===== config.mk =====
export PLATFORM = asap7
export DESIGN_NAME = cache_ctrl_nway
export DESIGN_NICKNAME = d
export VERILOG_FILES = /design/src/rtl/cache_pkg.sv /design/src/rtl/cache_victim_sel.sv /design/src/rtl/cache_ctrl_nway.sv
export SDC_FILE = /design/constraint.sdc
export NUM_CORES = 1
export LEC_CHECK = 0
export BUFFER_PORTS_ARGS = -buffer_cell BUFx2_ASAP7_75t_R
export CAP_MARGIN = 15
export CORE_MARGIN = 1.5
export CORE_UTILIZATION = 40
export CORNER = BC
export CTS_BUF_LIST = BUFx4_ASAP7_75t_R
export DETAILED_ROUTE_END_ITERATION = 10
export PLACE_DENSITY = 0.68
export SYNTH_ARGS = -nofsm -noshare
export SYNTH_HDL_FRONTEND = slang
export SYNTH_SLANG_ARGS = --single-unit
export TNS_END_PERCENT = 100

===== constraint.sdc =====
# times in ps, capacitances in fF
create_clock -name clk -period 393 [get_ports clk]
set_input_delay 39.3 -clock clk [delete_from_list [all_inputs] [get_ports clk]]
set_output_delay 39.3 -clock clk [all_outputs]
set_load 1 [all_outputs]

===== src/rtl/cache_pkg.sv =====
// Shared types and helpers for the N-way cache controller.
// Build option: CACHE_PERF_CNT_EN (consumed by cache_ctrl_nway).
package cache_pkg;

   localparam int MAX_WAYS = 8;

   typedef enum logic [2:0] {
      IDLE,
      LOOKUP,
      WB,
      FILL,
      ERROR
   } state_t;

   typedef enum logic {
      OP_READ,
      OP_WRITE
   } op_t;

   // Index of the set bit of a one-hot vector (0 when no bit is set).
   // Callers must screen out multi-hot inputs first.
   function automatic int unsigned onehot_to_idx(input logic [MAX_WAYS-1:0] oh);
      int unsigned idx;
      idx = 0;
      for (int i = 0; i < MAX_WAYS; i++) begin
         if (oh[i]) idx = idx | i;
      end
      return idx;
   endfunction

endpackage


===== src/rtl/cache_victim_sel.sv =====
// Victim picker: lowest-index invalid way first, otherwise the
// replacement policy's choice. Purely combinational; the FSM latches it.
module cache_victim_sel
   import cache_pkg::*;
#(
   parameter int WAYS  = 2,
   parameter int WAY_W = $clog2(WAYS)
) (
   input  logic [WAYS-1:0]  is_valid,
   input  logic [WAY_W-1:0] lru_victim,
   output logic [WAY_W-1:0] victim
);

   // Scan from the top so the lowest-index invalid way is the last one written.
   always_comb begin
      // NOTE: give every always_comb output a default first so no path leaves it unassigned (no latch).
      victim = lru_victim;
      for (int i = WAYS - 1; i >= 0; i--) begin
         if (!is_valid[i]) victim = WAY_W'(i);
      end
   end

endmodule


===== src/rtl/cache_ctrl_nway.sv =====
// N-way write-back, write-allocate cache controller FSM.
// State, latched victim, op and beat counter live in one register block;
// every output is decoded from that registered state (plus mem_ack/hit_way
// for the strobes that must coincide with the array/memory beat).
// Build option: CACHE_PERF_CNT_EN adds hit/miss/write-back counters.
module cache_ctrl_nway
   import cache_pkg::*;
#(
   parameter int WAYS       = 2,
   parameter int LINE_BEATS = 4,
   parameter int BEAT_W     = (LINE_BEATS > 1) ? $clog2(LINE_BEATS) : 1
) (
   input  logic                     clk,
   input  logic                     rst,
   input  logic                     cpu_read,
   input  logic                     cpu_write,
   input  logic [WAYS-1:0]          hit_way,
   input  logic [WAYS-1:0]          is_valid,
   input  logic [WAYS-1:0]          is_dirty,
   input  logic [$clog2(WAYS)-1:0]  lru_victim,
   input  logic                     mem_ack,
   input  logic                     mem_err,
   output logic                     cpu_mem_valid,
   output logic                     cpu_err,
   output logic                     lru_load,
   output logic [$clog2(WAYS)-1:0]  way_sel,
   output logic [WAYS-1:0]          load_tag,
   output logic [WAYS-1:0]          load_line,
   output logic [WAYS-1:0]          load_bytes,
   output logic [WAYS-1:0]          set_valid,
   output logic [WAYS-1:0]          write_valid,
   output logic [WAYS-1:0]          set_dirty,
   output logic [WAYS-1:0]          write_dirty,
   output logic                     mem_read,
   output logic                     mem_write,
`ifdef CACHE_PERF_CNT_EN
   output logic [31:0]              hit_cnt,
   output logic [31:0]              miss_cnt,
   output logic [31:0]              wb_cnt,
`endif
   output logic [BEAT_W-1:0]        beat_idx
);

   localparam int WAY_W = $clog2(WAYS);

   state_t              state;
   op_t                 op;
   logic [WAY_W-1:0]    victim_q;
   logic [BEAT_W-1:0]   beat_cnt;
   logic                replay;

   logic [WAY_W-1:0]    victim_pick;
   logic                victim_dirty;
   logic                any_hit;
   logic                multi_hit;
   logic                single_hit;
   logic                last_beat;
   logic [WAY_W-1:0]    hit_idx;
   logic [MAX_WAYS-1:0] hit_ext;
   logic [WAYS-1:0]     victim_oh;

   cache_victim_sel #(
      .WAYS  (WAYS),
      .WAY_W (WAY_W)
   ) u_victim_sel (
      .is_valid   (is_valid),
      .lru_victim (lru_victim),
      .victim     (victim_pick)
   );

   assign any_hit      = |hit_way;
   assign multi_hit    = $countones(hit_way) > 1;
   assign single_hit   = any_hit && !multi_hit;
   assign victim_dirty = is_valid[victim_pick] && is_dirty[victim_pick];
   assign last_beat    = (beat_cnt == BEAT_W'(LINE_BEATS - 1));
   assign victim_oh    = WAYS'(1) << victim_q;

   // Encode the (screened) one-hot hit vector into a way index.
   always_comb begin
      hit_ext             = '0;
      hit_ext[WAYS-1:0]   = hit_way;
      hit_idx             = WAY_W'(onehot_to_idx(hit_ext));
   end

   // Controller state: request capture, hit/miss resolution, beat counting.
   always_ff @(posedge clk) begin
      // NOTE: sequential state uses non-blocking (<=) so every register sees pre-edge values.
      if (rst) begin
         state    <= IDLE;
         op       <= OP_READ;
         victim_q <= '0;
         beat_cnt <= '0;
         replay   <= 1'b0;
      end else begin
         case (state)
            IDLE: begin
               replay <= 1'b0;
               if (cpu_write || cpu_read) begin
                  op    <= cpu_write ? OP_WRITE : OP_READ;
                  state <= LOOKUP;
               end
            end
            LOOKUP: begin
               beat_cnt <= '0;
               replay   <= 1'b0;
               if (multi_hit) begin
                  state <= ERROR;
               end else if (any_hit) begin
                  state <= IDLE;
               end else begin
                  victim_q <= victim_pick;
                  state    <= victim_dirty ? WB : FILL;
               end
            end
            WB: begin
               if (mem_ack) begin
                  if (mem_err) begin
                     beat_cnt <= '0;
                     state    <= ERROR;
                  end else if (last_beat) begin
                     beat_cnt <= '0;
                     state    <= FILL;
                  end else begin
                     beat_cnt <= beat_cnt + BEAT_W'(1);
                  end
               end
            end
            FILL: begin
               if (mem_ack) begin
                  if (mem_err) begin
                     beat_cnt <= '0;
                     state    <= ERROR;
                  end else if (last_beat) begin
                     beat_cnt <= '0;
                     replay   <= 1'b1;
                     state    <= LOOKUP;
                  end else begin
                     beat_cnt <= beat_cnt + BEAT_W'(1);
                  end
               end
            end
            ERROR: begin
               state <= IDLE;
            end
            default: begin
               beat_cnt <= '0;
               state    <= ERROR;
            end
         endcase
      end
   end

   // Memory request levels and beat index follow the registered state directly.
   assign mem_write = (state == WB);
   assign mem_read  = (state == FILL);
   assign beat_idx  = beat_cnt;

   // Array, LRU and CPU strobes for the current state and beat.
   always_comb begin
      cpu_mem_valid = 1'b0;
      cpu_err       = 1'b0;
      lru_load      = 1'b0;
      way_sel       = victim_q;
      load_tag      = '0;
      load_line     = '0;
      load_bytes    = '0;
      set_valid     = '0;
      write_valid   = '0;
      set_dirty     = '0;
      write_dirty   = '0;
      case (state)
         LOOKUP: begin
            if (single_hit) begin
               cpu_mem_valid = 1'b1;
               lru_load      = 1'b1;
               way_sel       = hit_idx;
               if (op == OP_WRITE) begin
                  load_bytes  = hit_way;
                  set_dirty   = hit_way;
                  write_dirty = hit_way;
               end
            end
         end
         FILL: begin
            if (mem_ack) begin
               if (mem_err) begin
                  // Partial line is unusable: clear the victim's valid bit.
                  write_valid = victim_oh;
               end else begin
                  load_line = victim_oh;
                  if (last_beat) begin
                     load_tag    = victim_oh;
                     set_valid   = victim_oh;
                     write_valid = victim_oh;
                     write_dirty = victim_oh;
                  end
               end
            end
         end
         ERROR: begin
            cpu_err = 1'b1;
         end
         default: begin
         end
      endcase
   end

`ifdef CACHE_PERF_CNT_EN
   // Performance counters; replayed lookups after a fill are not counted.
   always_ff @(posedge clk) begin
      if (rst) begin
         hit_cnt  <= '0;
         miss_cnt <= '0;
         wb_cnt   <= '0;
      end else if (state == LOOKUP) begin
         if (!replay && single_hit) hit_cnt <= hit_cnt + 32'd1;
         if (!replay && !any_hit)   miss_cnt <= miss_cnt + 32'd1;
         if (!any_hit && victim_dirty) wb_cnt <= wb_cnt + 32'd1;
      end
   end
`endif

endmodule


After elaboration in Yosys (flattened, before gate mapping)
Cells that the tools add are included.
Word-level totals
  register bits after elaboration: 7
  RAM bits: 0
  memories: 0
  output and inout port bits: 22
  bits of input ports: 13
  latch bits: 0
  word-level logic and storage cells: 77
  bits in read-only memories: 0
Operators by class
  order comparisons: 2
  reduce and logical (&&, ||, !) cells: 12
  muxes and demuxes: 42
  equal/unequal tests: 11
  add/subtract/negate cells: 2
  shifts and indexed selects: 1
  bitwise operators: 3
  $mul: 0
  div/mod/pow operators: 0
Operators with widths (count)
  2-bit 2-to-1 mux: 17
  3-bit 2-to-1 mux: 8
  3-bit one-hot mux with 5 select lines: 1
  1-bit 2-to-1 mux: 14
  2-bit one-hot mux with 2 select lines: 2
  3-bit by 2-bit equality test with 1-bit output, second input constant: 2
  2-bit != test, second input constant: 3
  3-bit by 2-bit != test with 1-bit output, second input constant: 2
  2-bit OR reduction: 3
  5-bit AND reduction: 1
  2-bit AND reduction: 2
  3-bit by 1-bit equality test with 1-bit output, second input constant: 1
  3-bit equality test, second input constant: 1
  3-bit logical NOT: 1
  1-bit NOT: 3
  3-bit AND reduction: 1
  1-bit by 1-bit adder with 2-bit output: 1
  2-bit by 1-bit adder with 2-bit output, second input constant: 1
  2-bit equality test, second input constant: 1
  2-bit by 1-bit greater-than comparator with 1-bit output, second input constant: 1
  1-bit logical AND: 2
  1-bit by 2-bit less-than comparator with 1-bit output, second input constant: 1
  2-bit by 1-bit != test with 1-bit output, second input constant: 1
  1-bit by 1-bit << shifter with 2-bit output, first input constant: 1
  2 further kinds: 2

Longest topological paths before layout
Gate-level depths: netlist of the first run.
  word-level depth: 9
  gate-level depth with buffers: 6
  mapped depth without buffers: 4

Modules after synthesis
Synthesis of the first run repeated with hierarchy kept, for this count alone.
Unflattened totals
  cell total of the unflattened synthesis: 87
  area total of the unflattened synthesis: 9.579 µm²
Modules (own cells, without submodules)
  cache_ctrl_nway: cells each 85, instances 1, area an instance 9.419 µm², seq. area each 2.041 µm²
  cache_victim_sel: cells each 2, instances 1, area an instance 0.160 µm², seq. area each 0.000 µm²

Worst setup path after synthesis of the first run
OpenSTA, ideal clock, no wires.
  path kind: register to output
  start: register state[2]
  end: output port set_valid[1]
  data required time: 353.7 ps
  setup slack: 206.0 ps
  stages on the path, launching flop included: 7
  path buffers: 2
  arrival: 147.7 ps
  path through: DFFHQNx1 > BUFx6f > INVx2 > OR5x1 > OR4x1 > INVx1 > BUFx2
Between the ends
  word-level cells in the longest chain between the ends: 2
RTL lines
  start, declared: line cache_ctrl_nway.sv:46  | state_t state;
  start signal, assigned: line cache_ctrl_nway.sv:112  | state <= victim_dirty ? WB : FILL;
  3-bit by 2-bit equality test with 1-bit output
  2-bit 2-to-1 mux
  end, declared: line cache_ctrl_nway.sv:30  | output logic [WAYS-1:0] set_valid,
No other way between the ends.

Final worst setup path of the first run
  start: register state[2]
  end: output port load_tag[1]
Between the ends
  word-level cells in the longest chain between the ends: 2
RTL lines
  3-bit by 2-bit equality test with 1-bit output: line cache_ctrl_nway.sv:171  | case (state)
  2-bit 2-to-1 mux: line cache_ctrl_nway.sv:171
  end, declared: line cache_ctrl_nway.sv:27  | output logic [WAYS-1:0] load_tag,
No other way between the ends.

==> metrics.txt, run 1 <==
Skew-Pair Late Insertion Delay 34 ps; fin worst setup slack 149 ps; setup bufs post-CTS 0; Max Cap Viol 0; Pwr Density 7950 nW/µm²; starting DRC count in detailed routing 21; number of global-route vias before repair 863; syn_nets 101; Starting Density 43.0%; CTS Hold Buffers Added 0; Clock Path Buffers 2; CP required 354 ps; final hold vios 0; Rows 17; total length of routed M4 wires 30 µm; outcome finished, final reports clean; Worst VDD drop 2.17 mV; DP Wirelength 208 µm; # IOs 35; share of layout cells above drive strength 1 49.6%; pre-CTS setup slack 186 ps; Core Util, Final 56.8%; WL M3 98 µm; Die Y-Extent 7.87 µm; clock sinks 7; total wire length 242 µm; leading area contributor after synthesis DFFHQNx1; total power draw 0.0997 mW; CTS buffer count 3; first-pass GRT wire length 387 µm; CP cell instances INVx2 > OR5x1 > OR4x1 > INVx1 > BUFx2; area growth from synthesis to layout 32.3%; ys async rst share 0%; Least-Margin Pin Slew 78.4 ps; sequential area share after synthesis 21.5%; largest stage delay on the critical path 61 ps; M2 wire length 96 µm; # DRC 0; leakage power 7.63 nW; Synth Register Bits 7; All-Layer GR Usage 4.90%; CTS H-tree depth 1; Peak Freq 4.09 GHz; top cells by count, synth 13 x INVx1, 10 x AND3x1, 7 x DFFHQNx1; area of the multi-input gates 5.80 µm²; post-route ant nets 0; WP data arrival 205 ps; PostCTS Resize Cnt 0; type of origin of the critical path register; via count of the routed design 890; Clock transition at path regs 10 ps; cell total after placement 147; Area contributors post-synth DFFHQNx1 22%, AND3x1 9.2%, INVx1 6.0%; die width 7.87 µm; Max Clock Skew 0.979 ps; pin count of the biggest net entering global routing 11; number of diodes 0; Netlist Area Pre-Place 9.48 µm²; CORE AREA 22.1 µm²; Buf/Inv on CP 3; Setup crit end kind primary output; minimum clock period 244 ps; Yosys top cell area share 21.5%; fin cells 151; CTS tree done; Storage cell area 2.04 µm²; root buf cell BUFx4; Worst Setup Path Type register to primary output; worst-path maximum fanout 10; Netlist cell types 27; WL per Instance 1.60 µm; die area 61.9 µm²; headroom to the max-slew limit 75.5%; # port buffers 34; TNS Setup 0 ps; cell with the most instances after synthesis INVx1; ys flop type DFFHQNx1; final net count 131; fillers 132; RSZ-0062 raised after global routing no; Ys Warns 1; fin crit share 62.2%; CP max-delay cell DFFHQNx1; gpl congestion 0.473; Synth Area per Inst 0.108 µm²; Setup Viol. Count Final 0; Cells after Synth 88; DR vias/cell 5.89; HP Class primary input to register; fin. max-slew vios 0; CP top delay family simple AND/OR/NAND/NOR gates; Overflow after GRT 0; first drt pass iteration count 2
[flip-flops by register name (all words and copies together), names as in the netlist]
register	flops
victim_q	1
beat_idx	2
op	1
state	3
[cell families (layout without fill, tap and decap cells)]
group | count (synthesis) | after routing | share of synthesized area (%)
flops | 7 | 7 | 21.5
buf+inv | 25 | 54 | 17.2
simple gates | 33 | 33 | 33.4
compound gates | 22 | 22 | 26.2
xor+xnor | 1 | 1 | 1.69
[routing by layer]
metal	vias up	global-route usage, %	share of wire (%)
M5	0	2.17	6.6
M7	-	0	0
M3	64	8.95	40
M1	363	-	-
M2	448	10.7	40
M6	0	0	0
M4	15	2.27	12
[final timing paths]
check            from     endpoint  slack (ps)  cells after the start
max reg2reg  state[1]     state[0]         218                      4
min               rst           op          15                      2
min reg2reg        op           op          49                      2
max          state[2]  load_tag[1]         149                      5
[layout by cell type (no fill, tap or decap), types with 3 or more instances in the layout]
| cell type | n |
|---|---|
| INVx1 | 13 |
| BUFx2 | 34 |
| AND4x2 | 3 |
| AO32x1 | 4 |
| BUFx4 | 4 |
| AND3x1 | 10 |
| AOI21x1 | 4 |
| AO21x1 | 5 |
| NAND2x1 | 4 |
| DFFHQNx1 | 7 |
| NOR2x1 | 5 |
| AND2x2 | 4 |
| OA21x2 | 5 |
[area by class of cell]
type	count	share of cell area [%]
multi-input cells	56	46.3
clock buffers	4	3.26
repair buffers	34	19.8
flip-flops and latches	7	16.3
well taps	34	7.91
inverters	16	6.51
[power breakdown]
group          switching [mW]  internal (mW)  leakage (nW)  total, mW
Sequential            0.00479         0.0301          1.14     0.0349
Combinational          0.0146         0.0156          6.19     0.0301
Clock                  0.0105         0.0241         0.304     0.0346
[metrics by stage]
stage / hold slack [ps] / cell area, µm²
after global routing: 15.3 / 12.5
after global placement: 47.7 / 12.1
final: 14.7 / 12.5
after CTS: 14.6 / 12.5
after detailed placement: 48.2 / 12.1
after floorplan: 34.0 / 9.48
(Power assumes the default switching activity.)
==> run 2, diff against run 1 <==
==> constraint.sdc (replaced) <==
# times in ps, capacitances in fF
create_clock -name clk -period 240 [get_ports clk]
set_input_delay 24 -clock clk [delete_from_list [all_inputs] [get_ports clk]]
set_output_delay 24 -clock clk [all_outputs]
set_load 1 [all_outputs]
==> metrics.txt, run 2 (synthesis results as in run 1) <==
CP top delay family simple AND/OR/NAND/NOR gates (unchanged); CP max-delay cell DFFHQNx1 (unchanged); setup bufs post-CTS 0 (unchanged); Worst VDD drop 3.23 mV (was 2.17 mV); Starting Density 43.0% (unchanged); outcome finished, final reports clean (unchanged); final net count 133 (was 131); Pwr Density 12900 nW/µm² (was 7950 nW/µm²); number of diodes 0 (unchanged); CTS Hold Buffers Added 1 (was 0); total net switching power 0.0493 mW (was 0.0299 mW); WL per Instance 1.56 µm (was 1.60 µm); first drt pass iteration count 2 (unchanged); post-route ant nets 0 (unchanged); # IOs 35 (unchanged); via count of the routed design 899 (was 890); worst-path maximum fanout 10 (unchanged); All-Layer GR Usage 4.71% (was 4.90%); total wire length 239 µm (was 242 µm); cell total after placement 148 (was 147); Max Clock Skew 1.02 ps (was 0.979 ps); commonest non-fill, non-tap cell in the layout BUFx2 (unchanged); WP depth 4 (was 5); TNS Setup 0 ps (unchanged); Clk network pwr share 34.8% (was 34.7%); fin crit share 93.0%; clock sinks 7 (unchanged); largest stage delay on the critical path 65 ps (was 61 ps); Rows 17 (unchanged); first-pass GRT wire length 365 µm (was 387 µm); # port buffers 34 (unchanged); P_int 0.115 mW (was 0.0698 mW); headroom to the max-slew limit 76.5% (was 75.5%); number of global-route vias before repair 857 (was 863); sequential power share 34.2% (was 35.0%); Clock Path Buffers 2 (unchanged); RSZ-0062 raised after global routing no (unchanged); Overflow after GRT 0 (unchanged); CTS buffer count 3 (unchanged); part of the power in combinational logic 31.0% (was 30.2%); Clock transition at path regs 10 ps (about the same); Largest register FFs 3 (unchanged); Final Hold Slack 7.12 ps (was 14.7 ps); WP data arrival 199 ps (was 205 ps); Peak Freq 4.48 GHz; CTS H-tree depth 1 (unchanged); type of origin of the critical path register (unchanged); Die Y-Extent 7.87 µm (unchanged); fin cells 153 (was 151); most frequent cells in the layout 35 x BUFx2, 13 x INVx1, 10 x AND3x1, 7 x DFFHQNx1 (was 34 x BUFx2, 13 x INVx1, 10 x AND3x1, 7 x DFFHQNx1); CTS tree done (unchanged); Setup Viol. Count Final 0 (unchanged); root buf cell BUFx4 (unchanged); Core Util, Final 57.6% (was 56.8%); CP cell instances OR5x1 > OR4x1 > INVx1 > BUFx2 (was INVx2 > OR5x1 > OR4x1 > INVx1 > BUFx2); fin. max-slew vios 0 (unchanged); CP required 216 ps (was 354 ps); reg2reg path depth 4 (unchanged); area growth from synthesis to layout 34.0% (was 32.3%); DP Wirelength 205 µm (was 208 µm); starting DRC count in detailed routing 30 (was 21); # DRC 0 (unchanged); CORE AREA 22.1 µm² (unchanged); hold depth 3 (was 2); Buf/Inv on CP 2 (was 3); Biggest register state (unchanged); final hold vios 0 (unchanged); PostCTS Resize Cnt 0 (unchanged); minimum clock period 223 ps; flop2flop setup slack 67 ps (was 218 ps); Skew-Pair Late Insertion Delay 35 ps (was 34 ps); DR vias/cell 5.88 (was 5.89); share of layout cells above drive strength 1 50.4% (was 49.6%); Max Cap Viol 0 (unchanged); Least-Margin Pin Slew 75.1 ps (was 78.4 ps); gpl congestion 0.482 (was 0.473); die width 7.87 µm (unchanged); sw frac 30.0% (about the same); Setup crit end kind primary output (unchanged); die area 61.9 µm² (unchanged); leakage power 7.82 nW (was 7.63 nW); HP Class primary input to register (unchanged); Worst Setup Path Type register to primary output (unchanged); pin count of the biggest net entering global routing 11 (unchanged)
run 2: cell count changes in the layout (fill, tap and decap cells not counted):
cell   change
BUFx3      +1
BUFx2      +1
run 2: final timing paths:
path,from,to
hold reg to reg,op,op
setup reg to reg,state[1],state[0]
setup / recovery,state[1],load_tag[1]
hold / removal,cpu_write,op
run 2: layout make-up:
cell class | instances | area (µm²)
well taps | 34 | 0.991
flip-flops and latches | 7 | 2.04
inverters | 16 | 0.816
fillers | 137 | 9.36
clock buffers | 4 | 0.408
multi-input cells | 56 | 5.80
repair buffers | 36 | 2.64
run 2: tightest hold or removal path, delay by kind of cell:
kind	cells	cell delay [ps]
simple gates	1	9
buf+inv	1	12
compound gates	1	7
run 2: per-layer routing:
metal	up-vias	wire, µm	track usage (%)
M5	0	16	2.59
M6	0	0	0
M4	18	33	2.68
M7	-	0	0
M2	451	92	9.28
M3	63	97	8.69
M1	367	-	-
run 2: per-stage QoR:
step | worst slack (ps) | instance area, µm² | total power, mW
floorplan | 68.3 | 9.48 | 0.0968
global placement | 54.4 | 12.2 | 0.108
detailed placement | 53.6 | 12.2 | 0.108
CTS | 15.8 | 12.7 | 0.165
global route | 10.3 | 12.7 | 0.169
finish | 16.8 | 12.7 | 0.164
run 2: power by group through the flow:
| stage | Sequential (mW) | Combinational [mW] | Clock, mW |
|---|---|---|---|
| floorplan | 0.0518 | 0.0451 | 0 |
| global route | 0.0565 | 0.0531 | 0.0594 |
| finish | 0.0562 | 0.0509 | 0.0572 |
| detailed placement | 0.0574 | 0.0505 | 0 |
| global placement | 0.0573 | 0.0504 | 0 |
| CTS | 0.0562 | 0.0510 | 0.0579 |
==> run 3, diff against run 2 <==
--- a/config.mk
+++ b/config.mk
@@ -7,7 +7,7 @@
 export LEC_CHECK = 0
 export BUFFER_PORTS_ARGS = -buffer_cell BUFx2_ASAP7_75t_R
 export CAP_MARGIN = 15
-export CORE_MARGIN = 1.5
+export CORE_MARGIN = 1
 export CORE_UTILIZATION = 40
 export CORNER = BC
 export CTS_BUF_LIST = BUFx4_ASAP7_75t_R
==> metrics.txt, run 3 (synthesis results as in run 1) <==
via count of the routed design 930 (was 899); headroom to the max-slew limit 81.6% (was 76.5%); fillers 137 (unchanged); Worst VDD drop 2.80 mV (was 3.23 mV); area growth from synthesis to layout 34.9% (was 34.0%); CP cell instances INVx3 > AND3x1 > AND4x2 > AO21x1 > BUFx2 (was OR5x1 > OR4x1 > INVx1 > BUFx2); final net count 134 (was 133); largest stage delay on the critical path 58 ps (was 65 ps); number of diodes 0 (unchanged); WL M3 100 µm (was 97 µm); Critical Path Source state[0] (was state[1]); share of layout cells above drive strength 1 50.8% (was 50.4%); Largest register FFs 3 (unchanged); min-delay src cpu_write (unchanged); DP Area 12.3 µm² (was 12.2 µm²); cell total after placement 149 (was 148); first drt pass iteration count 2 (unchanged); leakage power 7.96 nW (was 7.82 nW); Least-Margin Pin Slew 58.7 ps (was 75.1 ps); # port buffers 34 (unchanged); worst r2r src state[1] (unchanged); type of origin of the critical path register (unchanged); final hold vios 0 (unchanged); Clock Path Buffers 2 (unchanged); outcome finished, final reports clean (unchanged); CTS buffer count 3 (unchanged); DR vias/cell 6.04 (was 5.88); starting DRC count in detailed routing 12 (was 30); total wire length 227 µm (was 239 µm); fin worst setup slack 23.1 ps (was 16.8 ps); Clock transition at path regs 10 ps (about the same); # DRC 0 (unchanged); TNS Setup 0 ps (unchanged); RSZ-0062 raised after global routing no (unchanged); Peak Freq 4.61 GHz (was 4.48 GHz); Die Y-Extent 6.87 µm (was 7.87 µm); Max Cap Viol 0 (unchanged); fin. max-slew vios 0 (unchanged); die area 47.2 µm² (was 61.9 µm²); Overflow after GRT 0 (unchanged); total length of routed M4 wires 23 µm (was 33 µm); CP max-delay cell DFFHQNx1 (unchanged); Pwr Density 12900 nW/µm² (about the same); Setup Viol. Count Final 0 (unchanged); Setup crit end kind primary output (unchanged); Worst Setup Path Type register to primary output (unchanged); All-Layer GR Usage 6.30% (was 4.71%); WL per Instance 1.47 µm (was 1.56 µm); pin count of the biggest net entering global routing 10 (was 11); post-route design area 12.8 µm² (was 12.7 µm²); Rows 17 (unchanged); Biggest register state (unchanged); Starting Density 43.0% (unchanged); post-route ant nets 0 (unchanged); fin cells 154 (was 153); root buf cell BUFx4 (unchanged); commonest non-fill, non-tap cell in the layout BUFx2 (unchanged); minimum clock period 217 ps (was 223 ps); first-pass GRT wire length 391 µm (was 365 µm); WP data arrival 193 ps (was 199 ps); DP Wirelength 193 µm (was 205 µm); HP Class primary input to register (unchanged); # IOs 35 (unchanged); M2 wire length 88 µm (was 92 µm); Skew-Pair Late Insertion Delay 34 ps (was 35 ps); fin crit share 90.4% (was 93.0%); pre-CTS setup slack 61.1 ps (was 53.6 ps); CORE AREA 22.1 µm² (unchanged); CP required 216 ps (about the same); CTS H-tree depth 1 (unchanged); Max Clock Skew 0.750 ps (was 1.02 ps); gpl congestion 0.472 (was 0.482); number of global-route vias before repair 903 (was 857); CTS tree done (unchanged); clock sinks 7 (unchanged); PostCTS Resize Cnt 0 (unchanged); die width 6.87 µm (was 7.87 µm); worst-path maximum fanout 9 (was 10); most frequent cells in the layout 35 x BUFx2, 13 x INVx1, 10 x AND3x1, 7 x DFFHQNx1 (unchanged)
[run 3: area by class of cell]
type,count,area (µm²),share of cell area (%)
Multi-Input combinational cell,56,5.80,45.4
Tap cell,34,0.991,7.75
Clock buffer,4,0.408,3.19
Timing Repair Buffer,37,2.73,21.3
Sequential cell,7,2.04,16.0
Inverter,16,0.816,6.39
[run 3: repair_timing]
action | in CTS | in global routing
hold buffers | 1 | 0
setup endpoints to repair | 0 | 0
setup buffers | 0 | 0
endpoints found under the hold margin | 2 | 0
[run 3: per-stage QoR]
step | hold WS [ps] | total power [mW] | utilization, %
2_1_floorplan | 18.7 | 0.0968 | -
3_3_place_gp | 35.6 | 0.108 | 55.8
3_5_place_dp | 35.7 | 0.108 | 55.8
4_1_cts | 7.08 | 0.165 | 58.0
5_1_grt | 6.93 | 0.170 | 58.0
6_report | 6.91 | 0.164 | 58.0
[run 3: layer usage]
| layer | share of wire [%] | global-route usage (%) |
|---|---|---|
| M7 | 0 | 0 |
| M6 | 0 | 0 |
| M5 | 6.2 | 3.59 |
| M4 | 10 | 2.40 |
| M3 | 44 | 11.3 |
| M2 | 39 | 13.8 |
[run 3: final timing paths]
kind / end / slack [ps] / cells past startpoint
max: write_dirty[1] / 23 / 5
min: op / 7 / 3
max reg2reg: state[0] / 79 / 4
min reg2reg: op / 48 / 2
[run 3: critical path, delay by kind of cell, from the launching register on]
kind / cells / cell delay, ps
flops: 1 / 58
simple gates: 2 / 61
buf+inv: 2 / 25
compound gates: 1 / 12
[run 3: power by group]
part / internal (mW) / leakage [nW] / switching (mW)
registers: 0.0493 / 1.14 / 0.00622
logic: 0.0265 / 6.52 / 0.0254
clock network: 0.0394 / 0.304 / 0.0176
